## config.mk

```make
export PLATFORM = asap7
export DESIGN_NAME = addsub_pipe
export DESIGN_NICKNAME = d
export VERILOG_FILES = /design/src/rtl/addsub_pipe.sv
export SDC_FILE = /design/constraint.sdc
export NUM_CORES = 1
export LEC_CHECK = 0
export ABC_AREA = 1
export BUFFER_PORTS_ARGS = -buffer_cell BUFx2_ASAP7_75t_R
export CAP_MARGIN = 10
export CORE_MARGIN = 1
export CORE_UTILIZATION = 48
export CORNER = BC
export CTS_CLUSTER_DIAMETER = 50
export DETAILED_ROUTE_END_ITERATION = 6
export PLACE_DENSITY = 0.72
export SETUP_SLACK_MARGIN = 15.0
export SKIP_LAST_GASP = 1
export SLEW_MARGIN = 40
export SYNTH_ARGS = -nofsm -noshare
export SYNTH_HDL_FRONTEND = slang
export SYNTH_SLANG_ARGS = --single-unit
```

## constraint.sdc

```tcl
# times in ps, capacitances in fF
create_clock -name clk -period 300 [get_ports clk]
set_input_delay 15 -clock clk [delete_from_list [all_inputs] [get_ports clk]]
set_output_delay 15 -clock clk [all_outputs]
set_load 1 [all_outputs]
```

## src/rtl/addsub_pipe.sv

```systemverilog
// -----------------------------------------------------------------------------
// addsub_pipe
//   Pipelined add/subtract unit: s = x + (k ? ~y : y) + ci over WIDTH bits.
//   The carry chain is split into CHUNK-bit slices. Each slice gets one register
//   stage, so latency is WIDTH/CHUNK cycles and throughput is one beat per cycle.
//   The whole pipeline stalls together when the result is not taken.
//
//   Optional feature: define ADDSUB_SAT_EN to saturate s to the signed min/max
//   on overflow. cu, ov and zero always describe the raw sum.
//
// Ports
//   clk        rising-edge clock
//   rst_n      asynchronous active-low reset
//   in_valid   operand beat valid        in_ready   unit can accept a beat
//   x, y       operands (WIDTH)          ci, k      carry in, invert y
//   out_valid  result beat valid         out_ready  downstream accepts result
//   s          sum/difference (WIDTH)
//   cu         carry out of the MSB
//   ov         signed overflow
//   zero       raw sum == 0
// -----------------------------------------------------------------------------
module addsub_pipe #(
    parameter int WIDTH = 8,
    parameter int CHUNK = 4
) (
    input  logic             clk,
    input  logic             rst_n,
    input  logic             in_valid,
    output logic             in_ready,
    input  logic [WIDTH-1:0] x,
    input  logic [WIDTH-1:0] y,
    input  logic             ci,
    input  logic             k,
    output logic             out_valid,
    input  logic             out_ready,
    output logic [WIDTH-1:0] s,
    output logic             cu,
    output logic             ov,
    output logic             zero
);

    localparam int STAGES = WIDTH / CHUNK;

    logic             stall;

    // Inputs seen by each stage. Stage 0 reads the ports. Stage i reads the
    // registers of stage i-1.
    logic [WIDTH-1:0] src_x  [STAGES];
    logic [WIDTH-1:0] src_yk [STAGES];
    logic [WIDTH-1:0] src_ps [STAGES];
    logic             src_c  [STAGES];
    logic             src_v  [STAGES];

    logic             out_valid_q, out_valid_d;
    logic [WIDTH-1:0] s_q, s_d;
    logic             cu_q, cu_d;
    logic             ov_q, ov_d;
    logic             zero_q, zero_d;

    assign stall    = out_valid_q && !out_ready;
    assign in_ready = !stall;

    assign src_x[0]  = x;
    assign src_yk[0] = k ? ~y : y;
    assign src_ps[0] = '0;
    assign src_c[0]  = ci;
    assign src_v[0]  = in_valid && in_ready;

    for (genvar i = 0; i < STAGES; i++) begin : g_stage
        logic [CHUNK:0]   add_c;
        logic [WIDTH-1:0] ps_next;

        assign add_c = {1'b0, src_x[i][i*CHUNK +: CHUNK]}
                     + {1'b0, src_yk[i][i*CHUNK +: CHUNK]}
                     + {{CHUNK{1'b0}}, src_c[i]};

        always_comb begin
            ps_next = src_ps[i];
            ps_next[i*CHUNK +: CHUNK] = add_c[CHUNK-1:0];
        end

        if (i < STAGES - 1) begin : g_reg
            // The carry crosses into the next slice only through c_q. There is
            // never a combinational path from one stage to the next.
            logic [WIDTH-1:0] x_q, x_d;
            logic [WIDTH-1:0] yk_q, yk_d;
            logic [WIDTH-1:0] ps_q, ps_d;
            logic             c_q, c_d;
            logic             v_q, v_d;

            always_comb begin
                x_d  = x_q;
                yk_d = yk_q;
                ps_d = ps_q;
                c_d  = c_q;
                v_d  = v_q;
                if (!stall) begin
                    v_d = src_v[i];
                    if (src_v[i]) begin
                        x_d  = src_x[i];
                        yk_d = src_yk[i];
                        ps_d = ps_next;
                        c_d  = add_c[CHUNK];
                    end
                end
            end

            always_ff @(posedge clk or negedge rst_n) begin
                if (!rst_n) begin
                    x_q  <= '0;
                    yk_q <= '0;
                    ps_q <= '0;
                    c_q  <= 1'b0;
                    v_q  <= 1'b0;
                end else begin
                    x_q  <= x_d;
                    yk_q <= yk_d;
                    ps_q <= ps_d;
                    c_q  <= c_d;
                    v_q  <= v_d;
                end
            end

            assign src_x[i+1]  = x_q;
            assign src_yk[i+1] = yk_q;
            assign src_ps[i+1] = ps_q;
            assign src_c[i+1]  = c_q;
            assign src_v[i+1]  = v_q;
        end else begin : g_out
            logic             raw_ov;
            logic [WIDTH-1:0] s_res;

            assign raw_ov = (src_x[i][WIDTH-1] == src_yk[i][WIDTH-1])
                         && (ps_next[WIDTH-1] != src_x[i][WIDTH-1]);

`ifdef ADDSUB_SAT_EN
            // Overflow means the true sum has the same sign as x.
            // Clamp toward that sign.
            assign s_res = !raw_ov           ? ps_next :
                           src_x[i][WIDTH-1] ? {1'b1, {(WIDTH-1){1'b0}}} :
                                               {1'b0, {(WIDTH-1){1'b1}}};
`else
            assign s_res = ps_next;
`endif

            // Result registers change only when a valid beat lands. While
            // out_valid is low they still hold the last result.
            always_comb begin
                out_valid_d = out_valid_q;
                s_d         = s_q;
                cu_d        = cu_q;
                ov_d        = ov_q;
                zero_d      = zero_q;
                if (!stall) begin
                    out_valid_d = src_v[i];
                    if (src_v[i]) begin
                        s_d    = s_res;
                        cu_d   = add_c[CHUNK];
                        ov_d   = raw_ov;
                        zero_d = (ps_next == '0);
                    end
                end
            end

            always_ff @(posedge clk or negedge rst_n) begin
                if (!rst_n) begin
                    out_valid_q <= 1'b0;
                    s_q         <= '0;
                    cu_q        <= 1'b0;
                    ov_q        <= 1'b0;
                    zero_q      <= 1'b0;
                end else begin
                    out_valid_q <= out_valid_d;
                    s_q         <= s_d;
                    cu_q        <= cu_d;
                    ov_q        <= ov_d;
                    zero_q      <= zero_d;
                end
            end
        end
    end

    assign out_valid = out_valid_q;
    assign s         = s_q;
    assign cu        = cu_q;
    assign ov        = ov_q;
    assign zero      = zero_q;

endmodule
```

---- Yosys cells after proc, flatten, opt, wreduce, memory -nomap -nowiden ----
Index checks and enable logic that the tools add are counted.
operators by class
  eq/ne operators ......................... 2
  add/subtract/negate cells ............... 4
  bitwise gates (word level) .............. 2
  multiplexer cells ....................... 1
  reductions and logical operators ........ 8
operators with widths
  kind               number
  $add 4x4->5        2
  $add 5x1->5        2
  $logic_not 8->1    1
  $mux 8             1
  $not 8->8          1
  $reduce_and 2->1   2
  $logic_and 1x1->1  3
  $logic_not 1->1    2
  $eq 1x1->1         1
  $ne 1x1->1         1
  $not 1->1          1
storage, ports and cells
  input port bits ......................... 22
  logic and storage cells ................. 27
  register bits after elaboration ......... 34
  output and inout bits ................... 13

---- Logic depth before layout (Yosys ltp) ----
Gate-level depths: netlist of the first run.
  word-level depth ........................ 5
  gate-level depth with buffers ........... 9
  mapped depth without buffers ............ 9

---- Worst setup path after synthesis of the first run ----
No wires, ideal clock.
  kind .................................... flip-flop to flip-flop
  from .................................... register g_stage[0].g_reg.yk_q[4]
  to ...................................... register zero_q (netlist: zero)
  stages on the path, launching flop included .. 10
  path slack .............................. 79.8 ps
  period minus slack after synthesis ...... 220.2 ps
  data arrival time ....................... 204.6 ps
  buffers on the path ..................... 0
  data required time ...................... 284.4 ps
  setup time .............................. 15.6 ps
  cells stage by stage .................... DFFASRHQNx1 INVx1 FAx1 INVx1 AO21x1 OA21x2 FAx1 INVx1 OR5x1 OAI22x1
between the ends
  longest elaborated chain between the ends .. 3
RTL lines
  what                      RTL line  text
  start: declaration        86        logic [WIDTH-1:0] yk_q, yk_d;
  start signal: assignment  117       yk_q <= yk_d;
  $add 4x4->5               74        + {1'b0, src_yk[i][i*CHUNK +: CHUNK]}
  $add 5x1->5               75        + {{CHUNK{1'b0}}, src_c[i]};
  $logic_not 8->1           160       zero_d = (ps_next == '0);
  end signal: assignment    177       zero_q <= zero_d;
  end: declaration          58        logic zero_q, zero_d;
No other way between the ends.
A chain may end at the register's enable or synchronous reset.

---- Worst setup path after layout of the first run ----
Ends and elaborated chain as after synthesis.

==> summary.md, run 1 <==
| Metric | Value |
|---|---|
| CP endpoint kind | flip-flop |
| Initial Utilization | 50.20% |
| GRT Util Overall | 6.077% |
| Finished Core Util | 63.98% |
| Status | completed |
| GP Congestion | 0.4918 |
| Final non-filler cell total | 269 |
| Sw Share | 35.79% |
| Crit-path leading delay family | adder cells |
| Reported net switching power | 0.1656 mW |
| Hold buffers post-CTS | 13 |
| Hold_ws | 1.829 ps |
| Yosys reg bits | 26 |
| Sequential fraction of the synthesis area | 45.25% |
| Via-to-Cell Ratio | 5.178 |
| Max-slew violations | 0 |
| Flip-flop and latch area | 9.856 um^2 |
| # port buffers | 34 |
| CTS tree | done |
| Avg WL per Cell | 1.286 um |
| CP Buf/Inv Count | 3 |
| Vias | 1393 |
| Max-capacitance violation count | 0 |
| RSZ-0062 raised after global routing | false |
| Pwr/cell area | 16670 nW/um^2 |
| Worst vdd ir | 2891 uV |
| Cell Int Power | 0.2971 mW |
| Gate Count Post-Synth | 148 |
| Post-route clock skew | 3.044 ps |
| Core ar. | 43.39 um^2 |
| Hold Fails Final Rpt | 0 |
| DR pass1 iterations | 4 |
| Warnings, synthesis | 1 |
| Slew HR | 72.53% |
| Die Width | 8.736 um |
| Crit path required time | 323 ps |
| Pin count of the biggest net entering global routing | 27 |
| CP Class | flip-flop to flip-flop |
| Commonest non-fill, non-tap cells in the layout | BUFx2 (50), DFFASRHQNx1 (26), TIEHIx1 (26), INVx1 (23), AO21x1 (20) |
| Global-route wire length before repair | 601 um |
| Ports | 35 |
| Commonest non-fill, non-tap cell in the layout | BUFx2 |
| Hold WC Path Type | input pin to flip-flop |
| Multi-input gate area | 10.34 um^2 |
| Share of cells above drive strength 1 | 32.58% |
| Fmax | 4.236 GHz |
| CTS resizes | 0 |
| Logic pwr share | 43.5% |
| FP Rows | 24 |
| Initial DRC Count | 27 |
| Worst-path clk slew | 31 ps |
| Post-CTS Setup Inserts | 0 |
| Clk pwr share | 14.5% |
| Mapped Area | 21.78 um^2 |
| Final setup viols | 0 |
| Syn Area/Cell | 0.1472 um^2 |
| Fillers | 264 |
| Distinct cells, synth | 27 |
| Final worst-path cycle share | 78.68% |
| Crit-path max FO | 3 |
| Die area | 76.32 um^2 |
| Fin nets | 249 |
| Die height | 8.736 um |
| Final critical-path required period | 236.0 ps |
| Area Overhead vs Synth | 27.44% |
| Leakage power of the design | 13.02 nW |
| Top-area cell type share of the netlist area | 45.25% |
| Async SR Flop Fraction | 100.0% |
| Setup tns final | 0 ps |
| Clock Latency Late Sink | 36 ps |
| Top cells by area, synth | DFFASRHQNx1 (45%), AO21x1 (8.0%), NOR2x1 (7.6%) |
| Top_reg_cell synth | DFFASRHQNx1 |
| Cts bufs inserted | 3 |
| CTS Buffer Depth | 2 |
| Placed insts | 252 |
| Sequential share of power | 42.1% |
| Vias in the first global route | 1446 |
| Hpwl dp | 286.6 um |
| H-tree levels | 1 |
| Startpoint types | flip-flop |
| Data arrival time of the critical path | 259 ps |
| Crit-path max cell delay | 49 ps |
| Ant. Diodes | 0 |
| # DRC | 0 |
| Crit-path most repeated cell | INVx1 |
| Clock root buffer | BUFx2 |
| Routed WL | 346 um |
| Clk sinks | 26 |
| GRT overflow | 0 |
| Worst slew pin tran | 87.89 ps |
| Slowest CP cell | DFFASRHQNx1 |
| Crit path cell chain | INVx1 -> FAx1 -> INVx1 -> AO21x1 -> OA21x2 -> FAx1 -> INVx1 -> OR5x1 -> OAI22x1 |
| Post-DRT Antenna Nets | 0 |
| Top cell type by total area after synthesis | DFFASRHQNx1 |
## layout make-up
cell class	instances	area share (%)
clock buffer	4	1.418
inverter	26	4.359
multi-input combinational	92	37.24
sequential	26	35.50
tap	48	5.042
tie	26	4.097
timing repair buffer	47	12.34
## power groups by stage
stage	combinational [mW]	clock [mW]	sequential, mW
finish	0.201	0.0670	0.195
global route	0.212	0.0704	0.198
CTS	0.203	0.0677	0.195
detailed placement	0.197	0	0.199
global placement	0.195	0	0.198
floorplan	0.152	0	0.195
## worst reg2reg max path, stage delays in order (launching register included)
cell and delay (ps):
DFFASRHQNx1 49, INVx1 13, FAx1 34, INVx1 11
AO21x1 16, OA21x2 21, FAx1 28, INVx1 11
OR5x1 29, OAI22x1 9
## per-layer routing
layer | global-route usage, % | wire [um] | vias up
M7 | 0 | 0 | -
M4 | 1.877 | 30 | 16
M2 | 11.33 | 111 | 739
M6 | 0 | 0 | 0
M3 | 13.68 | 184 | 75
M1 | - | - | 563
M5 | 2.637 | 19 | 0
## worst paths after layout
path | from | to | slack [ps] | cells after the start
worst max-delay path | g_stage[0].g_reg.yk_q[4]$_DFFE_PN0P_ | zero$_DFFE_PN0P_ | 64 | 9
worst min-delay path | x[1] | g_stage[0].g_reg.ps_q[1]$_DFFE_PN0P_ | 2 | 3
worst max register to register | g_stage[0].g_reg.yk_q[4]$_DFFE_PN0P_ | zero$_DFFE_PN0P_ | 64 | 9
worst min register to register | zero$_DFFE_PN0P_ | zero$_DFFE_PN0P_ | 40 | 1
max in group asynchronous | rst_n | g_stage[0].g_reg.x_q[4]$_DFFE_PN0P_ | 270 | 3
min in group asynchronous | rst_n | g_stage[0].g_reg.ps_q[0]$_DFFE_PN0P_ | 6 | 3
## flip-flops by register name, indices dropped and copies added (netlist names)
name and flops:
cu 1, s 8, zero 1, ov 1, g_stage.g_reg.yk_q 4, out_valid 1
g_stage.g_reg.ps_q 4, g_stage.g_reg.x_q 4, g_stage.g_reg.c_q 1, g_stage.g_reg.v_q 1
## metrics by stage
step / setup slack [ps] / power (mW) / instance area, um^2
floorplan: 79.83 / 0.3474 / 22.88
global placement: 73.79 / 0.3928 / 26.42
detailed placement: 67.87 / 0.3959 / 26.42
CTS: 63.30 / 0.4661 / 27.76
global route: 57.50 / 0.4806 / 27.76
finish: 63.95 / 0.4628 / 27.76
## kinds of logic (layout without fill, tap and decap cells)
family,count (synthesis),count (layout),synth area share (%)
and+or+nand+nor,36,36,15.13
AOI/OAI and AO/OA,37,37,17.07
other,1,26,0.2008
DFF,26,26,45.25
adders and majority gates,5,5,4.685
xor gates and xnor gates,14,14,10.58
buffers and inverters,29,77,7.095
## synth_stat cells, drive strengths merged (2+ instances only)
library cell	count
AND2	3
AND3	3
AO21	21
AOI21	4
BUF	3
DFFASRHQN	26
FA	5
INV	26
NAND2	9
NOR2	20
OA21	2
OAI21	8
XNOR2	3
XOR2	11
Power figures use the tool's default switching activity.
==> run 2, diff against run 1 <==
Settings changed: PLACE_DENSITY 0.72 to 0.75.
Clock period 300 ps to 192 ps, I/O delays scaled along.
==> run 2 against run 1 <==
The run now ends with negative setup slack unresolved. Sequential cell count did not move. Count of clock-buffer cells in the layout fell by 1. Critical path depth did not move. Non-clock buffer count rose by 22. Final area rose by 6.2%. Global-route usage rose by 0.33 points.
==> summary.md, run 2 (synthesis gave the netlist of run 1 again) <==
| Metric | Value |
|---|---|
| Post-route clock skew | 2.583 ps (-0.4609 ps) |
| Die area | 76.32 um^2 (unchanged) |
| Worst-path clk slew | 30 ps (about the same) |
| CP endpoint kind | flip-flop |
| Reg2reg start | g_stage[0].g_reg.yk_q[4]$_DFFE_PN0P_ |
| Multi-input gate area | 10.40 um^2 (+0.56%) |
| Core ar. | 43.39 um^2 (unchanged) |
| Sequential share of power | 39.9% (-2.2 points) |
| Placed insts | 264 (+4.8%) |
| Fmax | 4.694 GHz (+11%) |
| Crit-path max FO | 2 (-1) |
| H-tree levels | 1 (unchanged) |
| Max reg flops | 8 (unchanged) |
| Clk sinks | 26 (unchanged) |
| Final setup viols | 2 (+2) |
| Share of cells above drive strength 1 | 38.84% (+6.3 points) |
| Initial Utilization | 50.20% (unchanged) |
| M4 Track Usage GR | 2.198% (+0.32 points) |
| Die height | 8.736 um (unchanged) |
| Hold WC Path Type | input pin to asynchronous set/reset pin |
| Worst slew pin tran | 84.57 ps (-3.322 ps) |
| Crit path required time | 218 ps (-105 ps) |
| GP Congestion | 0.4802 (-2.4%) |
| Startpoint types | flip-flop |
| Fin nets | 271 (+8.8%) |
| Die Width | 8.736 um (unchanged) |
| Logic pwr share | 49.4% (+5.9 points) |
| Status | finished, violations left |
| Clock root buffer | BUFx2 |
| Clk pwr share | 10.7% (-3.8 points) |
| Violated checks | negative setup slack |
| Area Overhead vs Synth | 35.41% |
| GRT Max-Usage Layer | M3 |
| RSZ-0062 raised after global routing | true |
| Fillers | 236 (-11%) |
| CP startpoint | g_stage[0].g_reg.yk_q[4]$_DFFE_PN0P_ |
| Hpwl dp | 299.2 um (+4.4%) |
| Final worst-path cycle share | 111.0% (+32 points) |
| Worst vdd ir | 4853 uV (+68%) |
| Reg2reg setup slack | -21 ps (-85 ps) |
| M3 track utilization from global routing | 13.93% (+0.25 points) |
| Vias in the first global route | 1528 (+5.7%) |
| Data arrival time of the critical path | 239 ps (-20 ps) |
| Initial DRC Count | 13 (-52%) |
| Hold Fails Final Rpt | 0 (unchanged) |
| Critical path depth in cells | 9 (unchanged) |
| Routed WL | 363 um (+4.9%) |
| GRT overflow | 0 (unchanged) |
| Pin count of the biggest net entering global routing | 27 (unchanged) |
| Via-to-Cell Ratio | 5.186 (+0.15%) |
| Clock Latency Late Sink | 36 ps (about the same) |
| Max-slew violations | 0 (unchanged) |
| # DRC | 0 (unchanged) |
| Final non-filler cell total | 290 (+7.8%) |
| Crit-path max cell delay | 50 ps (about the same) |
| Cts bufs inserted | 3 (unchanged) |
| Global-route wire length before repair | 636 um (+5.8%) |
| Grt M2 use | 12.49% (+1.2 points) |
| Slew HR | 73.57% (+1.0 points) |
| Slowest CP cell | DFFASRHQNx1 |
| FP Rows | 24 (unchanged) |
| Pwr/cell area | 25340 nW/um^2 (+52%) |
| Crit-path leading delay family | flip-flops |
| Sw Share | 35.95% (+0.16 points) |
| CP Buf/Inv Count | 3 (unchanged) |
| Commonest non-fill, non-tap cells in the layout | BUFx2 (56), DFFASRHQNx1 (26), TIEHIx1 (26), INVx1 (22), AO21x1 (20) |
| DR pass1 iterations | 2 (-2) |
| Ant. Diodes | 0 (unchanged) |
| Avg WL per Cell | 1.252 um (-2.7%) |
| Commonest non-fill, non-tap cell in the layout | BUFx2 |
| CTS Buffer Depth | 2 (unchanged) |
| Flip-flop and latch area | 9.856 um^2 (unchanged) |
| Crit-path most repeated cell | FAx1 |
| Cells on worst reg2reg path | 9 (unchanged) |
| Max-capacitance violation count | 0 (unchanged) |
| CP Class | flip-flop to flip-flop |
| PnR worst setup slack | -21.06 ps (-85.01 ps) |
| Setup tns final | -23.79 ps (-23.79 ps) |
| Vias | 1504 (+8.0%) |
| Leakage power of the design | 14.47 nW (+11%) |
| Final critical-path required period | 213.1 ps (-22.99 ps) |
| Ports | 35 (unchanged) |
| CTS tree | done |
| Reported net switching power | 0.2687 mW (+62%) |
| GRT Util Overall | 6.406% (+0.33 points) |
| Crit path cell chain | INVx2 -> FAx1 -> BUFx3 -> AOI21x1 -> OA21x2 -> FAx1 -> INVx1 -> OR5x1 -> OAI22x1 |
| Cell Int Power | 0.4786 mW (+61%) |
| Post-DRT Antenna Nets | 0 (unchanged) |
| # port buffers | 34 (unchanged) |
run 2: cell count changes in the layout (fill, tap and decap cells not counted), sizes merged:
cell / delta
BUF: +21
run 2: tightest hold or removal path, delay by kind of cell:
kind | cells | cell delay (ps)
buffers and inverters | 3 | 60
run 2: per-layer routing:
metal  share of wire, %  up-vias  wire [um]
M2                   35      819        127
M7                    0        -          0
M1                    -      606          -
M3                   52       66        187
M4                  9.4       13         34
M5                  3.6        0         13
M6                    0        0          0
run 2: stage by stage:
step                      setup WS (ps)  hold slack, ps  cell area [um^2]  utilization (%)  total power, mW
after floorplan                  -26.04          -7.304             22.88                -           0.5427
final                            -21.06           3.942             29.50            67.98           0.7473
after detailed placement         -18.69           24.70             27.47            63.31           0.6456
after global routing             -29.77           3.865             29.50            67.98           0.7750
after global placement           -15.11           24.40             27.47            63.31           0.6404
after CTS                        -21.81           4.170             29.25            67.41           0.7383
run 2: layout make-up:
cell class                      instances  area share, %
Tie cell                               26          3.856
Multi-Input combinational cell         92          35.24
Tap cell                               48          4.745
Inverter                               26          4.152
Timing Repair Buffer                   69          17.84
Sequential cell                        26          33.42
Clock buffer                            3         0.7415
run 2: timing repair:
action	4_1_cts	5_1_grt
hold buffers	19	0
setup buffers	2	2
cloned	0	0
hold endpoints to repair	39	0
pin swaps	1	1
gates resized for setup	0	2
setup endpoints to repair	3	6
run 2: power by group through the flow:
stage          registers [mW]  logic [mW]  clock network, mW
2_1_floorplan           0.305       0.237                  0
3_3_place_gp            0.302       0.338                  0
3_5_place_dp            0.304       0.342                  0
4_1_cts                 0.298       0.361             0.0801
5_1_grt                 0.301       0.388             0.0857
6_report                0.298       0.370             0.0799
run 2: final timing paths:
kind                                                             end
worst max-delay path                                zero$_DFFE_PN0P_
worst min-delay path                                s[6]$_DFFE_PN0P_
worst max register to register                      zero$_DFFE_PN0P_
worst min register to register                      zero$_DFFE_PN0P_
max in group asynchronous       g_stage[0].g_reg.yk_q[5]$_DFFE_PN0P_
min in group clk                 g_stage[0].g_reg.x_q[5]$_DFFE_PN0P_
==> run 3, diff against run 2 <==
Settings changed: ABC_AREA 1 to unset.
Clock period 192 ps to 190 ps, I/O delays scaled along.
==> run 3 against run 2 <==
The flow still finishes with violations (negative setup slack). Power rose by 6.1%. Count of clock-buffer cells in the layout is the same. Setup slack got worse by 33 ps. Sequential power about the same. Critical endpoint unchanged. Highest routed layer unchanged.
==> summary.md, run 3 <==
| Metric | Value |
|---|---|
| Status | finished, violations left |
| Violated checks | negative setup slack |
| Sw Share | 34.11% (-1.8 points) |
| M4 WL post-DR | 29 um (-15%) |
| Pin count of the biggest net entering global routing | 27 (unchanged) |
| Top_reg_cell synth | DFFASRHQNx1 |
| Fraction of synthesized cell area in xor and xnor cells | 9.490% (-1.1 points) |
| GRT overflow | 0 (unchanged) |
| Placed insts | 276 (+4.5%) |
| Post-synthesis compound-gate area fraction | 17.54% (+0.47 points) |
| CP Class | flip-flop to flip-flop |
| Clk pwr share | 11.2% (+0.5 points) |
| Ant. Diodes | 0 (unchanged) |
| Gate Count Post-Synth | 153 (+3.4%) |
| Core ar. | 43.74 um^2 (+0.81%) |
| Cells on worst reg2reg path | 9 (unchanged) |
| Routed WL | 378 um (+4.1%) |
| Logic pwr share | 50.8% (+1.4 points) |
| Top cells by area, synth | DFFASRHQNx1 (44%), NAND2x1 (5.5%), OA21x2 (5.0%) |
| Max-slew violations | 0 (unchanged) |
| Worst vdd ir | 6173 uV (+27%) |
| Data arrival time of the critical path | 270 ps (+31 ps) |
| Syn Area/Cell | 0.1456 um^2 (-1.1%) |
| Yosys reg bits | 26 (unchanged) |
| Multi-input gate area | 11.02 um^2 (+6.0%) |
| H-tree levels | 1 (unchanged) |
| Reg2reg start | g_stage[0].g_reg.x_q[4]$_DFFE_PN0P_ |
| GP Congestion | 0.4920 (+2.5%) |
| Sequential fraction of the synthesis area | 44.24% (-1.0 points) |
| Post-route clock skew | 3.876 ps (+1.292 ps) |
| Cell Int Power | 0.5226 mW (+9.2%) |
| Adder-cell share of the synthesized area | 5.170% (+0.48 points) |
| Crit-path max cell delay | 47 ps (-3 ps) |
| Max-capacitance violation count | 0 (unchanged) |
| Worst Min Path Start | y[6] |
| CP startpoint | g_stage[0].g_reg.x_q[4]$_DFFE_PN0P_ |
| Hpwl dp | 312.7 um (+4.5%) |
| Commonest non-fill, non-tap cell in the layout | BUFx2 |
| Hold WC Path Type | input pin to flip-flop |
| Fin nets | 280 (+3.3%) |
| Simple-Gate Fraction of Synth Area | 16.75% (+1.6 points) |
| Sequential share of power | 38.0% (-1.9 points) |
| Ports | 35 (unchanged) |
| Vias in the first global route | 1599 (+4.6%) |
| Share of cells above drive strength 1 | 46.03% (+7.2 points) |
| Final worst-path cycle share | 128.3% (+17 points) |
| FP Rows | 24 (unchanged) |
| GRT Util Overall | 6.402% (about the same) |
| Top cell type by total area after synthesis | DFFASRHQNx1 |
| Slowest CP cell | DFFASRHQNx1 |
| RSZ-0062 raised after global routing | true |
| Initial DRC Count | 34 (+21) |
| Top-count cell post-synth | DFFASRHQNx1 |
| Async SR Flop Fraction | 100.0% (unchanged) |
| Mapped Area | 22.28 um^2 (+2.3%) |
| Pwr/cell area | 25890 nW/um^2 (+2.2%) |
| Commonest non-fill, non-tap cells in the layout | BUFx2 (53), DFFASRHQNx1 (26), TIEHIx1 (26), BUFx3 (24), INVx1 (23) |
| Clock Latency Late Sink | 37 ps (about the same) |
| Fmax | 4.104 GHz (-13%) |
| CTS tree | done |
| Hold Fails Final Rpt | 0 (unchanged) |
| Distinct cells, synth | 30 (+11%) |
| Slew HR | 74.69% (+1.1 points) |
| Initial Utilization | 50.93% (+0.73 points) |
| Reg-to-reg critical path endpoint | zero$_DFFE_PN0P_ |
| Final setup viols | 3 (+1) |
| End point of the critical path | zero$_DFFE_PN0P_ |
| Vias | 1653 (+9.9%) |
| Reported net switching power | 0.2706 mW (+0.71%) |
| Die Width | 8.812 um (+0.87%) |
| Final non-filler cell total | 300 (+3.4%) |
| M3 Wirelength | 201 um (+7.5%) |
| Crit path required time | 216 ps (-2 ps) |
| Main combinational cell family by area after synthesis | compound AO/OA/AOI/OAI gates |
| # port buffers | 34 (unchanged) |
| Flip-flop and latch area | 9.856 um^2 (unchanged) |
| Fillers | 232 (-1.7%) |
| Global-route wire length before repair | 653 um (+2.7%) |
| Area Overhead vs Synth | 37.50% |
| Reg2reg setup slack | -54 ps (-33 ps) |
| Warnings, synthesis | 1 (unchanged) |
| Max reg flops | 8 (unchanged) |
| Avg WL per Cell | 1.260 um (+0.66%) |
| List of most frequent post-synthesis cells | DFFASRHQNx1 (26), INVx1 (25), NAND2x1 (14), AO21x1 (12), OA21x2 (11) |
| Clk sinks | 26 (unchanged) |
| # DRC | 0 (unchanged) |
| CP endpoint kind | flip-flop |
| Via-to-Cell Ratio | 5.510 (+6.2%) |
| Die area | 77.65 um^2 (+1.7%) |
| Crit-path max FO | 2 (unchanged) |
| M2 wire length | 134 um (+5.5%) |
| Post-DRT Antenna Nets | 0 (unchanged) |
| Top-area cell type share of the netlist area | 44.24% (-1.0 points) |
| Die height | 8.812 um (+0.87%) |
| DR pass1 iterations | 2 (unchanged) |
| Final critical-path required period | 243.7 ps (+30.63 ps) |
| PnR worst setup slack | -53.68 ps (-32.63 ps) |
| Crit path cell chain | INVx2 -> FAx1 -> BUFx3 -> FAx1 -> XOR2x1 -> XNOR2x1 -> AND5x1 -> AND5x1 -> AO21x2 |
| Leakage power of the design | 15.93 nW (+10%) |
| CTS Buffer Depth | 2 (unchanged) |
| Cts bufs inserted | 3 (unchanged) |
| Worst slew pin tran | 81.00 ps (-3.572 ps) |
| Worst-path clk slew | 33 ps (+4 ps) |
| Design Power | 0.7932 mW (+6.1%) |
| Clock root buffer | BUFx2 |
| Startpoint types | flip-flop |
-- run 3: worst max-delay path: cells and delay by family, from the launching register on --
| family | cells | cell delay (ps) |
|---|---|---|
| compound gates | 1 | 13 |
| xor+xnor | 2 | 41 |
| fa+ha+maj | 2 | 39 |
| buf+inv | 2 | 30 |
| flops | 1 | 47 |
| simple gates | 2 | 61 |
-- run 3: cells by family after synthesis --
family,count (synthesis)
flops,26
buf+inv,30
simple gates,41
compound gates,36
other cells,1
xor+xnor,13
fa+ha+maj,6
-- run 3: timing repair --
item                                    4_1_cts  5_1_grt
endpoints found under the setup margin        5        8
hold buffers                                 15        1
gates resized for setup                       1        2
setup buffers                                 2        2
endpoints found under the hold margin        37        1
pin swaps                                     3        3
-- run 3: cell type report --
| cell class | instances | area share [%] |
|---|---|---|
| Multi-Input combinational cell | 96 | 35.98 |
| Tie cell | 26 | 3.713 |
| Sequential cell | 26 | 32.18 |
| Timing Repair Buffer | 74 | 18.75 |
| Inverter | 26 | 3.855 |
| Tap cell | 48 | 4.569 |
| Clock buffer | 3 | 0.7139 |
| Clock inverter | 1 | 0.2380 |
-- run 3: per-layer routing --
metal / track usage (%) / vias to the layer above / part of all wire, %
M1: - / 652 / -
M2: 12.46 / 917 / 35
M3: 14.34 / 73 / 53
M4: 2.076 / 11 / 7.7
M5: 2.060 / 0 / 3.4
M6: 0 / 0 / 0
M7: 0 / - / 0
-- run 3: how the worst min path moves through the flow --
| stage | cells after the start | slack [ps] | endpoint |
|---|---|---|---|
| after floorplan | 0 | -7 | cu$_DFFE_PN0P_ |
| after global placement | 1 | 24 | s[6]$_DFFE_PN0P_ |
| after detailed placement | 1 | 24 | s[6]$_DFFE_PN0P_ |
| after CTS | 3 | 0.3 | g_stage[0].g_reg.yk_q[6]$_DFFE_PN0P_ |
| after global routing | 3 | 0.07 | g_stage[0].g_reg.yk_q[6]$_DFFE_PN0P_ |
| final | 3 | 0.4 | g_stage[0].g_reg.yk_q[6]$_DFFE_PN0P_ |
-- run 3: stage by stage --
step / setup TNS (ps) / setup WS, ps / area (um^2) / hold slack (ps) / utilization (%)
CTS: -99.53 / -55.83 / 30.27 / 0.2552 / 69.20
detailed placement: -88.37 / -52.37 / 28.69 / 23.95 / 65.60
global route: -126.4 / -61.09 / 30.63 / 0.07430 / 70.03
finish: -106.5 / -53.68 / 30.63 / 0.3867 / 70.03
floorplan: -67.53 / -55.80 / 23.56 / -7.404 / -
global placement: -68.97 / -47.38 / 28.69 / 23.65 / 65.60
-- run 3: power groups by stage --
stage               Clock, mW  Combinational, mW  Sequential, mW
CTS                    0.0891              0.390           0.302
global placement            0              0.367           0.308
global route           0.0942              0.423           0.305
floorplan                   0              0.240           0.309
detailed placement          0              0.373           0.308
finish                 0.0888              0.403           0.301
